--- config.mk ---
export PLATFORM = asap7
export DESIGN_NAME = board_eval
export DESIGN_NICKNAME = d
export VERILOG_FILES = /design/src/rtl/board_eval.sv
export SDC_FILE = /design/constraint.sdc
export NUM_CORES = 1
export LEC_CHECK = 0
export ABC_AREA = 1
export BUFFER_PORTS_ARGS = -buffer_cell BUFx2_ASAP7_75t_R
export CAP_MARGIN = 25
export CORE_UTILIZATION = 40
export CORNER = BC
export CTS_BUF_LIST = BUFx4_ASAP7_75t_R
export CTS_CLUSTER_DIAMETER = 25
export DETAILED_ROUTE_END_ITERATION = 8
export GPL_ROUTABILITY_DRIVEN = 0
export SLEW_MARGIN = 20
export SYNTH_ARGS = -nofsm -noshare
export SYNTH_HDL_FRONTEND = slang
export SYNTH_SLANG_ARGS = --single-unit
--- constraint.sdc ---
# times in ps, capacitances in fF
create_clock -name clk -period 500 [get_ports clk]
set_input_delay 25 -clock clk [delete_from_list [all_inputs] [get_ports clk]]
set_output_delay 25 -clock clk [all_outputs]
set_load 2 [all_outputs]
--- src/rtl/board_eval.sv ---
// Material evaluator for successor boards in SDRAM: scores each board, writes the score back and tracks the best one.
// Define POSITIONAL_BONUS_EN to add a +/-10 bonus for pieces standing on the four centre squares.
module board_eval #(
  parameter int BOARD_WORDS = 64,
  parameter int MAX_BOARDS  = 64
) (
  input  logic        clk,
  input  logic        rst_n,
  output logic        slave_waitrequest,
  input  logic [3:0]  slave_address,
  input  logic        slave_read,
  output logic [31:0] slave_readdata,
  input  logic        slave_write,
  input  logic [31:0] slave_writedata,
  input  logic        master_waitrequest,
  output logic [31:0] master_address,
  output logic        master_read,
  input  logic [31:0] master_readdata,
  input  logic        master_readdatavalid,
  output logic        master_write,
  output logic [31:0] master_writedata
);

  localparam int SQW = (BOARD_WORDS > 1) ? $clog2(BOARD_WORDS) : 1;
  localparam int BW  = $clog2(MAX_BOARDS + 1);

  typedef enum logic [2:0] {
    IDLE,
    RD_SQ,
    WT_SQ,
    ACC,
    WR_SCORE,
    NEXT,
    FINISH
  } state_t;

  state_t state;
  state_t state_next;

  logic [31:0]        board_base;
  logic [31:0]        num_boards;
  logic [31:0]        score_base;
  logic               minimize;

  logic [BW-1:0]      nb;
  logic [BW-1:0]      b;
  logic [SQW-1:0]     sq;
  logic signed [7:0]  code;
  logic signed [31:0] score;
  logic signed [31:0] sq_value;

  logic [31:0]        best_index;
  logic signed [31:0] best_score;
  logic [31:0]        boards_done;

  logic               busy;
  logic               cpu_wr;
  logic               cpu_rd;
  logic               start;
  logic               last_sq;
  logic               better;
  logic [BW-1:0]      b_inc;
  logic [BW-1:0]      nb_clamped;
  logic [31:0]        rd_offset;
  logic [31:0]        wr_offset;
  logic               unused_readdata;

  function automatic logic [7:0] piece_mag(input logic signed [7:0] c);
    logic [7:0] m;
    m = c[7] ? (~c + 8'd1) : c;
    return m;
  endfunction

  // Magnitude 128 (code -128) and anything above 6 falls into the zero default.
  function automatic logic signed [31:0] piece_value(input logic signed [7:0] c);
    logic signed [31:0] v;
    case (piece_mag(c))
      8'd1:    v = 32'sd100;
      8'd2:    v = 32'sd320;
      8'd3:    v = 32'sd330;
      8'd4:    v = 32'sd500;
      8'd5:    v = 32'sd900;
      8'd6:    v = 32'sd20000;
      default: v = 32'sd0;
    endcase
    return c[7] ? -v : v;
  endfunction

`ifdef POSITIONAL_BONUS_EN
  function automatic logic signed [31:0] centre_bonus(input logic [SQW-1:0] s,
                                                      input logic signed [7:0] c);
    logic signed [31:0] v;
    logic               centre;
    logic               real_piece;
    centre     = (32'(s) == 32'd27) || (32'(s) == 32'd28) ||
                 (32'(s) == 32'd35) || (32'(s) == 32'd36);
    real_piece = (piece_mag(c) >= 8'd1) && (piece_mag(c) <= 8'd6);
    v = 32'sd0;
    if (centre && real_piece) begin
      v = c[7] ? -32'sd10 : 32'sd10;
    end
    return v;
  endfunction
`endif

  assign busy              = (state == RD_SQ) || (state == WT_SQ) || (state == ACC) ||
                             (state == WR_SCORE) || (state == NEXT);
  assign slave_waitrequest = busy;
  assign cpu_wr            = slave_write && !busy;
  assign cpu_rd            = slave_read && !busy;
  assign start             = (state == IDLE) && cpu_wr && (slave_address == 4'd0);

  assign nb_clamped = (num_boards > 32'(MAX_BOARDS)) ? BW'(MAX_BOARDS) : num_boards[BW-1:0];
  assign last_sq    = (sq == SQW'(BOARD_WORDS - 1));
  assign b_inc      = b + BW'(1);
  assign rd_offset  = (32'(b) * 32'(BOARD_WORDS) + 32'(sq)) << 2;
  assign wr_offset  = 32'(b) << 2;

  // Only the low byte of each SDRAM word carries a piece code.
  assign unused_readdata = ^master_readdata[31:8];

  always_comb begin
    sq_value = piece_value(code);
`ifdef POSITIONAL_BONUS_EN
    sq_value = sq_value + centre_bonus(sq, code);
`endif
  end

  // Board 0 always wins; afterwards only strict improvement replaces, so ties keep the lower index.
  always_comb begin
    better = 1'b0;
    if (b == '0) begin
      better = 1'b1;
    end else if (minimize) begin
      better = (score < best_score);
    end else begin
      better = (score > best_score);
    end
  end

  always_ff @(posedge clk or negedge rst_n) begin
    if (!rst_n) begin
      state <= IDLE;
    end else begin
      state <= state_next;
    end
  end

  always_comb begin
    state_next       = state;
    master_read      = 1'b0;
    master_write     = 1'b0;
    master_address   = 32'hFFFF_FFFF;
    master_writedata = 32'hFFFF_FFFF;
    case (state)
      IDLE: begin
        if (start) begin
          state_next = (nb_clamped == '0) ? FINISH : RD_SQ;
        end
      end
      RD_SQ: begin
        master_read    = 1'b1;
        master_address = board_base + rd_offset;
        if (!master_waitrequest) begin
          state_next = WT_SQ;
        end
      end
      WT_SQ: begin
        if (master_readdatavalid) begin
          state_next = ACC;
        end
      end
      ACC: begin
        state_next = last_sq ? WR_SCORE : RD_SQ;
      end
      WR_SCORE: begin
        master_write     = 1'b1;
        master_address   = score_base + wr_offset;
        master_writedata = score;
        if (!master_waitrequest) begin
          state_next = NEXT;
        end
      end
      NEXT: begin
        state_next = (b_inc == nb) ? FINISH : RD_SQ;
      end
      FINISH: begin
        if (cpu_rd && (slave_address == 4'd0)) begin
          state_next = IDLE;
        end
      end
      default: begin
        state_next = IDLE;
      end
    endcase
  end

  always_comb begin
    case (slave_address)
      4'd0:    slave_readdata = best_index;
      4'd5:    slave_readdata = best_score;
      4'd6:    slave_readdata = boards_done;
      default: slave_readdata = 32'd0;
    endcase
  end

  // Configuration is writable only while idle; busy-time accesses are stalled by waitrequest.
  always_ff @(posedge clk or negedge rst_n) begin
    if (!rst_n) begin
      board_base <= 32'd0;
      num_boards <= 32'd0;
      score_base <= 32'd0;
      minimize   <= 1'b0;
    end else if ((state == IDLE) && cpu_wr) begin
      case (slave_address)
        4'd1:    board_base <= slave_writedata;
        4'd2:    num_boards <= slave_writedata;
        4'd3:    score_base <= slave_writedata;
        4'd4:    minimize   <= slave_writedata[0];
        default: ;
      endcase
    end
  end

  always_ff @(posedge clk or negedge rst_n) begin
    if (!rst_n) begin
      nb          <= '0;
      b           <= '0;
      sq          <= '0;
      code        <= '0;
      score       <= 32'sd0;
      best_index  <= 32'hFFFF_FFFF;
      best_score  <= 32'sh8000_0000;
      boards_done <= 32'd0;
    end else begin
      if (start) begin
        nb          <= nb_clamped;
        b           <= '0;
        sq          <= '0;
        score       <= 32'sd0;
        best_index  <= 32'hFFFF_FFFF;
        best_score  <= 32'sh8000_0000;
        boards_done <= 32'd0;
      end
      if ((state == WT_SQ) && master_readdatavalid) begin
        code <= master_readdata[7:0];
      end
      if (state == ACC) begin
        score <= score + sq_value;
        if (!last_sq) begin
          sq <= sq + SQW'(1);
        end
      end
      if (state == NEXT) begin
        if (better) begin
          best_score <= score;
          best_index <= 32'(b);
        end
        boards_done <= boards_done + 32'd1;
        b           <= b_inc;
        score       <= 32'sd0;
        sq          <= '0;
      end
    end
  end

endmodule

==> results of run 1 <==
-- flip-flops by register name, summed over array words and instances, names as in the netlist --
register	flops
num_boards	32
state	3
score	31
best_score	32
score_base	32
best_index	32
b	7
code	8
board_base	32
nb	7
boards_done	32
minimize	1
sq	6
-- final cells by class --
class                           count  area, um2
Clock inverter                     15     0.9769
Tap cell                          241      7.028
Clock buffer                       72      7.348
Inverter                          368      16.23
Tie cell                          255      11.15
Sequential cell                   255      96.67
Fill cell                        3620      355.9
Multi-Input combinational cell   1481      154.4
Timing Repair Buffer              366      29.15
-- routing by layer --
| layer | vias to the layer above | wire (um) |
|---|---|---|
| M3 | 1133 | 3310 |
| M6 | 0 | 0 |
| M7 | - | 0 |
| M1 | 8066 | - |
| M2 | 12120 | 2823 |
| M5 | 2 | 175 |
| M4 | 167 | 639 |
-- cell families (layout without fill, tap and decap cells) --
logic type | Yosys count | after routing | share of synthesized area
AND/OR/NAND/NOR | 727 | 727 | 0.2455
AO/OA/AOI/OAI | 653 | 653 | 0.2553
buffers and inverters | 474 | 821 | 0.08843
flip-flops | 255 | 255 | 0.3515
XOR/XNOR | 90 | 90 | 0.05254
adder cells (fa/ha/maj) | 11 | 11 | 0.006574
other | 1 | 255 | 0.0001590
-- critical path, stage by stage (launching register included) --
cell and delay, ps:
DFFASRHQNx1 43, INVx1 13, NAND2x1 10, FAx1 25, OA21x2 22, AO21x1 15, AND2x2 16, OA22x2 18
FAx1 19, NOR2x1 20, INVx2 10, OR4x1 30, NOR2x1 12, AND3x1 23, NAND2x1 12, NOR2x1 12
AND2x2 19, NAND2x2 9, OR4x1 33, NOR2x1 18, INVx1 12, NAND2x1 9, AO21x1 14, OA21x2 16
BUFx3 14
-- power breakdown --
group	internal, mW	switching, mW	total (mW)	leakage, nW
Clock	0.350	0.314	0.664	6.08
Combinational	1.21	1.38	2.60	149
Sequential	1.05	0.293	1.34	27.5
-- placed cells by master (no fill, tap or decap), types with 3 or more instances in the layout --
cell type    count
AND2x2          65
OA211x2          8
NAND3x1         20
BUFx2          299
INVx3            3
FAx1             5
XOR2x2          74
AOI22x1          7
AOI21x1        110
OA21x2         108
MAJx2            6
OA22x2           3
OAI21x1        134
AND3x1          52
OR4x1           24
DFFASRHQNx1    255
OR2x2            4
TIEHIx1        255
BUFx6f           6
BUFx4           72
NAND2x1        250
AND5x1           7
OR3x1            3
NAND2x2         10
BUFx3           55
OR5x1            4
AO221x1          9
INVx2           19
OAI22x1         12
NOR3x1           5
AND4x1          15
AO21x1         196
AO32x1          44
AO22x1          20
BUFx16f          4
XNOR2x2         15
NOR2x2           8
NOR2x1         254
INVx1          359
-- per-stage QoR --
step	setup WS (ps)	hold slack, ps
floorplan	11.33	-0.7917
finish	-49.74	7.151
CTS	-60.24	0.7290
global route	-75.10	0.7495
global placement	3.619	41.63
detailed placement	-5.744	41.70
-- timing repair --
item,in CTS,in global routing
hold buffers,160,5
setup buffers,16,8
pin swaps,16,12
endpoints found under the hold margin,169,13
setup endpoints to repair,13,15
resized for setup,14,5
-- final timing paths --
| check | startpoint | endpoint | slack (ps) | cells after the start |
|---|---|---|---|---|
| worst min register to register | nb[3] | nb[3] | 43 | 1 |
| worst min-delay path | slave_writedata[3] | score_base[3] | 7 | 5 |
| worst max-delay path | score_base[2] | master_address[24] | -50 | 24 |
| worst max register to register | code[1] | score[28] | 52 | 18 |
| max in group asynchronous | rst_n | best_index[16] | 389 | 8 |
| min in group asynchronous | rst_n | b[6] | 12 | 6 |
==> out/metrics.yaml, run 1 <==
m4_usage: 0.02081
start_util: 0.4051
io_buffers: 148
drc: 0
cp-end-kind: "primary output"
drtAntennaViolNets: 0
synth_seq_cells: 255
finalCritPeriodShare: 1.099
rows: 96
grt_use_m3: 0.2041
period_needed_ps: 549.7
hold_class: "input port to flop"
cts_sinks: 255
dp_cells: 2774
avgViaCountPerCell: 7.037
drv_slew: 0
relSlewSlack: 0.2832
core_um2: 678.8
synth_most_common_cell: "INVx1"
cts_tree: "done"
num_vias: 21480
die_h_um: 28.22
cts_made_buffers: 49
stdcell_count: 3053
rsz0062_at_grt: "true"
ios: 173
grt_max_degree: 104
yosys_warnings: 1
fin_area_um2: 322.9
gr-total-overflow: 0
synth_top_area_share: 0.3515
powerDensity_mw_per_mm2: 14250
hold_viol_final: 0
vdd.ir_drop.worst_v: 0.004692
synth_cell_type_count: 42
async_flop_share: 1.000
wl_per_cell_um: 2.276
cts_buffer_depth: 3
synthesis.area_um2: 275.0
dpl_cell_area_um2: 298.7
worstPathArrival_ps: 525
yosysTopAreaCell: "DFFASRHQNx1"
p_leak_nw: 182.2
fin_ws_ps: -49.74
die-area_um2: 796.4
yosys-top-cells-count: "INVx1 (360), DFFASRHQNx1 (255), NAND2x1 (254), NOR2x1 (254), AO21x1 (196)"
dr.pass1.iters: 4
fmax_mhz: 1819
drtIter0Drc: 422
cap_violations: 0
area_growth_pct: 17.42
finalPower_mw: 4.603
finalClockSkew_ps: 6.955
worst_slew_pin_slew_ps: 229.4
violations: "negative setup slack"
status: "finished, violations left"
crit_fanout: 3
drt_wl_total_um: 6948
synthTopCellsByArea: "DFFASRHQNx1 (35%), NAND2x1 (8.1%), NOR2x1 (8.1%)"
crit_type: "flop to primary output"
nets: 2855
m2_usage: 0.2572
clock_latency_ps: 77
diodes: 0
synth_cells: 2211
h-tree-depth: 2
finalSetupViolCount: 12
yosysSeqAreaShare: 0.3515
setup_tns_ps: -488.5
grt_pass1_wl_um: 10510
post-route-util: 0.4757
synth.avg_cell_area_um2: 0.1244
die_x_um: 28.22
clkTransAtPathRegs_ps: 14
ys.flop_type: "DFFASRHQNx1"
cp-start-kind: "flop"
drive_gt1_frac: 0.2735
cts_root_buf: "BUFx4"
cp.required_ps: 475
grt_usage: 0.1028
top_usage_layer: "M2"
place.detailed.hpwl_um: 5117
grt_pass1_vias: 19470
Power figures use the tool's default switching activity.
==> run 2: changes to the inputs <==
clock period = 710 ps   (was 500 ps; I/O delays follow)
==> run 2 against run 1 <==
Against the previous run: hold slack improved by 0.20 ps; cell area decreased by 2.1%; sequential cell count unchanged; core utilization decreased by 1.0 points; the run now ends clean; via count decreased by 1.6%; critical path depth unchanged; setup slack improved by 120 ps; register-to-register slack improved by 120 ps; total power decreased by 30%; sequential power decreased by 29%; cell count decreased by 2.5%.
==> out/metrics.yaml, run 2 (synthesis gave the netlist of run 1 again) <==
core_um2: 678.8
ctsResizeCount: 0
worstPathArrival_ps: 604
cp.required_ps: 675
avgViaCountPerCell: 7.105
h-tree-depth: 2
setup_tns_ps: 0
worst_slew_pin_slew_ps: 267.4
cap_violations: 0
powerDensity_mw_per_mm2: 10140
cp-start-kind: "flop"
grt_pass1_wl_um: 10500
gr-total-overflow: 0
min_path_cells: 4
p_leak_nw: 175.0
finalHoldWorstSlack_ps: 7.348
min_from: "slave_address[1]"
finalSetupViolCount: 0
cts_made_buffers: 49
finalCritPeriodShare: 0.9001
nets: 2777
worst_r2r_path_depth: 18
drc: 0
r2r_start: "code[7]"
cts_tree: "done"
die_h_um: 28.22
drv_slew: 0
nFillCells: 3679
grt_max_degree: 115
wl_per_cell_um: 2.320
clock_latency_ps: 78
drive_gt1_frac: 0.2519
rows: 96
dr.pass1.iters: 4
crit_fanout: 8
cts_sinks: 255
reg2reg_to: "score[26]"
drtAntennaViolNets: 0
mostFrequentLayoutCells: "INVx1 (360), BUFx2 (275), DFFASRHQNx1 (255), TIEHIx1 (255), NOR2x1 (254)"
regArea_um2: 96.67
fmax_mhz: 1565
clkTransAtPathRegs_ps: 13
drt_wl_total_um: 6904
num_vias: 21150
cp-end-kind: "primary output"
ios: 173
finalClockSkew_ps: 7.015
area_growth_pct: 14.96
crit_type: "flop to primary output"
hold_class: "input port to flop"
io_buffers: 148
die_x_um: 28.22
diodes: 0
hold_viol_final: 0
start_util: 0.4051
mostFrequentLayoutCell: "INVx1"
status: "complete, no violations"
period_needed_ps: 639.1
multi_input_area_um2: 154.3
relSlewSlack: 0.1644
cts_root_buf: "BUFx4"
regToRegSetupSlack_ps: 176
vdd.ir_drop.worst_v: 0.003789
place.detailed.hpwl_um: 5061
rsz0062_at_grt: "false"
drtIter0Drc: 480
die-area_um2: 796.4
grt_pass1_vias: 19170
holdPathEnd: "score_base[6]"
grt_usage: 0.1026
cts_buffer_depth: 3
[run 2: cell count changes in the layout (fill, tap and decap cells not counted), sizes merged]
cell / previous run / this run
BUF: 438 / 361
[run 2: area by class of cell]
cell class	count	area share
Multi-Input combinational cell	1481	0.4879
Clock inverter	15	0.002905
Inverter	368	0.05128
Clock buffer	73	0.02356
Sequential cell	255	0.3057
Tap cell	241	0.02223
Timing Repair Buffer	288	0.07106
Tie cell	255	0.03528
[run 2: per-stage QoR]
step | instance area [um2] | total power [mW] | worst slack [ps] | util | instances
finish | 316.2 | 3.205 | 70.95 | 0.4657 | 2976
floorplan | 286.1 | 2.405 | 210.8 | - | 2465
detailed placement | 297.2 | 2.688 | 155.0 | 0.4378 | 2756
global route | 316.2 | 3.326 | 44.30 | 0.4657 | 2976
global placement | 296.8 | 2.671 | 159.4 | 0.4372 | 2754
CTS | 314.5 | 3.207 | 69.33 | 0.4633 | 2967
[run 2: where the power goes]
group          leakage (nW)  total [mW]  switching, mW  internal [mW]
Clock                  6.09       0.472          0.223          0.249
Sequential             27.5       0.954          0.215          0.739
Combinational           141        1.78          0.953          0.826
Total                   175        3.20           1.39           1.81
[run 2: worst max-delay path by stage]
stage          start            endpoint  slack [ps]  cells past startpoint
2_1_floorplan   b[0]  master_address[26]         211                     24
3_3_place_gp    b[0]  master_address[26]         159                     24
3_5_place_dp    b[0]  master_address[26]         155                     24
4_1_cts         b[0]  master_address[26]          69                     24
5_1_grt         b[0]  master_address[26]          44                     24
6_report        b[0]  master_address[26]          71                     24
[run 2: critical path, cell delays in order (launching register included)]
cell         delay, ps
DFFASRHQNx1         67
INVx1               26
NAND2x1             11
FAx1                30
OA21x2              24
AO21x1              15
AND2x2              16
OA22x2              19
FAx1                20
NOR2x1              17
INVx1               14
OR4x1               32
NOR2x1              17
AND3x1              27
NAND2x1             15
NOR2x1              18
AND2x2              19
NAND2x1             13
OR4x1               37
NOR2x1              19
NAND2x1             14
NAND2x1             10
AO21x1              14
OA21x2              16
BUFx2               14
[run 2: repair_timing]
item,in CTS,in global routing
setup buffers,0,0
hold buffers,123,5
endpoints found under the hold margin,180,11
[run 2: layer usage]
metal / track usage / up-vias / wire [um]
M1: - / 7913 / -
M2: 0.2601 / 11830 / 2775
M3: 0.1963 / 1223 / 3258
M4: 0.02468 / 179 / 673
M5: 0.02249 / 2 / 192
M6: 0 / 0 / 4
M7: 0 / - / 0
==> run 3: changes to the inputs <==
CTS_CLUSTER_SIZE = 16   (was default)
PLACE_DENSITY = 0.61   (was default)
==> run 3 against run 2 <==
Against the previous run: sequential share of layout area increased by 0.66 points; cell area decreased by 2.1%; clock skew decreased by 0.39 ps; sequential cell count unchanged; register-to-register slack improved by 13 ps; sequential power decreased by 0.5%.
==> out/metrics.yaml, run 3 (synthesis gave the netlist of run 1 again) <==
status: "complete, no violations"
die_h_um: 28.22
hold_viol_final: 0
grt_max_degree: 130
nets: 2744
cp-start-kind: "flop"
cap_violations: 0
post-route-util: 0.4558
drive_gt1_frac: 0.2323
mostFrequentLayoutCell: "INVx1"
cp-end-kind: "primary output"
slowest_stage: "DFFASRHQNx1"
grt_pass1_vias: 18710
crit_top_cell: "NAND2x1"
rows: 96
swShare: 0.4510
drv_slew: 0
cts_root_buf: "BUFx4"
cts_buffer_depth: 3
wl_per_cell_um: 2.303
clkTransAtPathRegs_ps: 28
worstPathArrival_ps: 606
setup_tns_ps: 0
finalClockSkew_ps: 6.623
drtIter0Drc: 469
h-tree-depth: 1
vdd.ir_drop.worst_v: 0.003400
die-area_um2: 796.4
powerDensity_mw_per_mm2: 9599
crit_fanout: 8
wl_m2_um: 2717
pwr-share-seq: 0.319
cts_made_buffers: 19
drc: 0
clockPowerShare: 0.082
route.m3.wl_um: 3208
num_vias: 21070
gr-total-overflow: 0
finalSetupViolCount: 0
mostFrequentLayoutCells: "INVx1 (360), BUFx2 (274), DFFASRHQNx1 (255), TIEHIx1 (255), NOR2x1 (254)"
period_needed_ps: 641.0
fmax_mhz: 1560
finalCritPeriodShare: 0.9029
drt_wl_total_um: 6693
comb_power_share: 0.599
io_buffers: 148
area_growth_pct: 12.52
ios: 173
clock_latency_ps: 77
cp.required_ps: 675
wl_m4_um: 624
p_sw_mw: 1.340
p_leak_nw: 170.0
grt_usage: 0.09935
relSlewSlack: 0.2087
die_x_um: 28.22
worst_slew_pin_slew_ps: 253.2
rsz0062_at_grt: "false"
core_um2: 678.8
avgViaCountPerCell: 7.252
cts_sinks: 255
place.detailed.hpwl_um: 5008
crit_type: "flop to primary output"
cts_tree: "done"
grt_pass1_wl_um: 10220
dr.pass1.iters: 4
worst_path_largest_cell_delay_ps: 68
hold_class: "input port to flop"
p_int_mw: 1.631
start_util: 0.4051
crit_chain: "INVx1 > NAND2x1 > FAx1 > OA21x2 > AO21x1 > AND2x2 > OA22x2 > FAx1 > NOR2x1 > INVx1 > OR4x1 > NOR2x1 > AND3x1 > NAND2x1 > NOR2x1 > AND2x2 > NAND2x1 > OR4x1 > NOR2x1 > NAND2x1 > NAND2x1 > AO21x1 > OA21x2 > BUFx2"
drtAntennaViolNets: 0
diodes: 0
run 3: per-layer routing:
metal  share of wire  global-route usage
M2              0.41              0.2556
M3              0.48              0.1979
M4             0.093             0.01603
M5             0.021             0.01538
M6                 0                   0
M7                 0                   0
run 3: layout make-up:
| cell class | count | area (um2) |
|---|---|---|
| fill | 3661 | 369.4 |
| multi-input combinational | 1481 | 154.3 |
| sequential | 255 | 96.67 |
| timing repair buffer | 285 | 22.02 |
| inverter | 368 | 16.21 |
| tie | 255 | 11.15 |
| tap | 241 | 7.028 |
| clock buffer | 20 | 2.041 |
| clock inverter | 1 | 0.05832 |
run 3: stage by stage:
stage / cell area [um2] / hold WS (ps) / total power [mW] / setup WS (ps) / cells
after floorplan: 286.1 / 9.708 / 2.405 / 210.8 / 2465
after global placement: 296.8 / 41.63 / 2.671 / 159.5 / 2754
after detailed placement: 297.1 / 41.69 / 2.688 / 153.2 / 2755
after CTS: 307.9 / 0.1934 / 2.968 / 67.50 / 2895
after global routing: 309.4 / 0.3041 / 3.081 / 45.74 / 2906
final: 309.4 / 5.694 / 2.970 / 68.97 / 2906
run 3: path summary, 6_finish.rpt:
check / start / to / slack (ps) / cells after the start
hold / removal: slave_writedata[16] / board_base[16] / 6 / 5
hold reg to reg: nb[4] / nb[4] / 43 / 1
setup / recovery: b[0] / master_address[26] / 69 / 24
setup reg to reg: code[7] / score[26] / 190 / 18
min in group asynchronous: rst_n / best_index[28] / 8 / 4
max in group asynchronous: rst_n / score_base[27] / 574 / 6
run 3: repair_timing:
item | 4_1_cts | 5_1_grt
hold buffers | 119 | 8
setup buffers | 0 | 0
resized for setup | 0 | 0
hold endpoints to repair | 175 | 8
setup endpoints to repair | 0 | 0
run 3: critical path: cells and delay by family (launching register included):
family / cells / cell delay (ps)
buffers and inverters: 3 / 55
AO/OA/AOI/OAI: 5 / 87
adder cells (fa/ha/maj): 2 / 49
flip-flops: 1 / 68
AND/OR/NAND/NOR: 14 / 266
run 3: power groups by stage:
stage | logic (mW) | registers (mW) | clock network (mW)
after CTS | 1.77 | 0.948 | 0.245
after floorplan | 1.50 | 0.904 | 0
after global placement | 1.71 | 0.960 | 0
after detailed placement | 1.73 | 0.962 | 0
final | 1.78 | 0.949 | 0.243
after global routing | 1.86 | 0.962 | 0.261
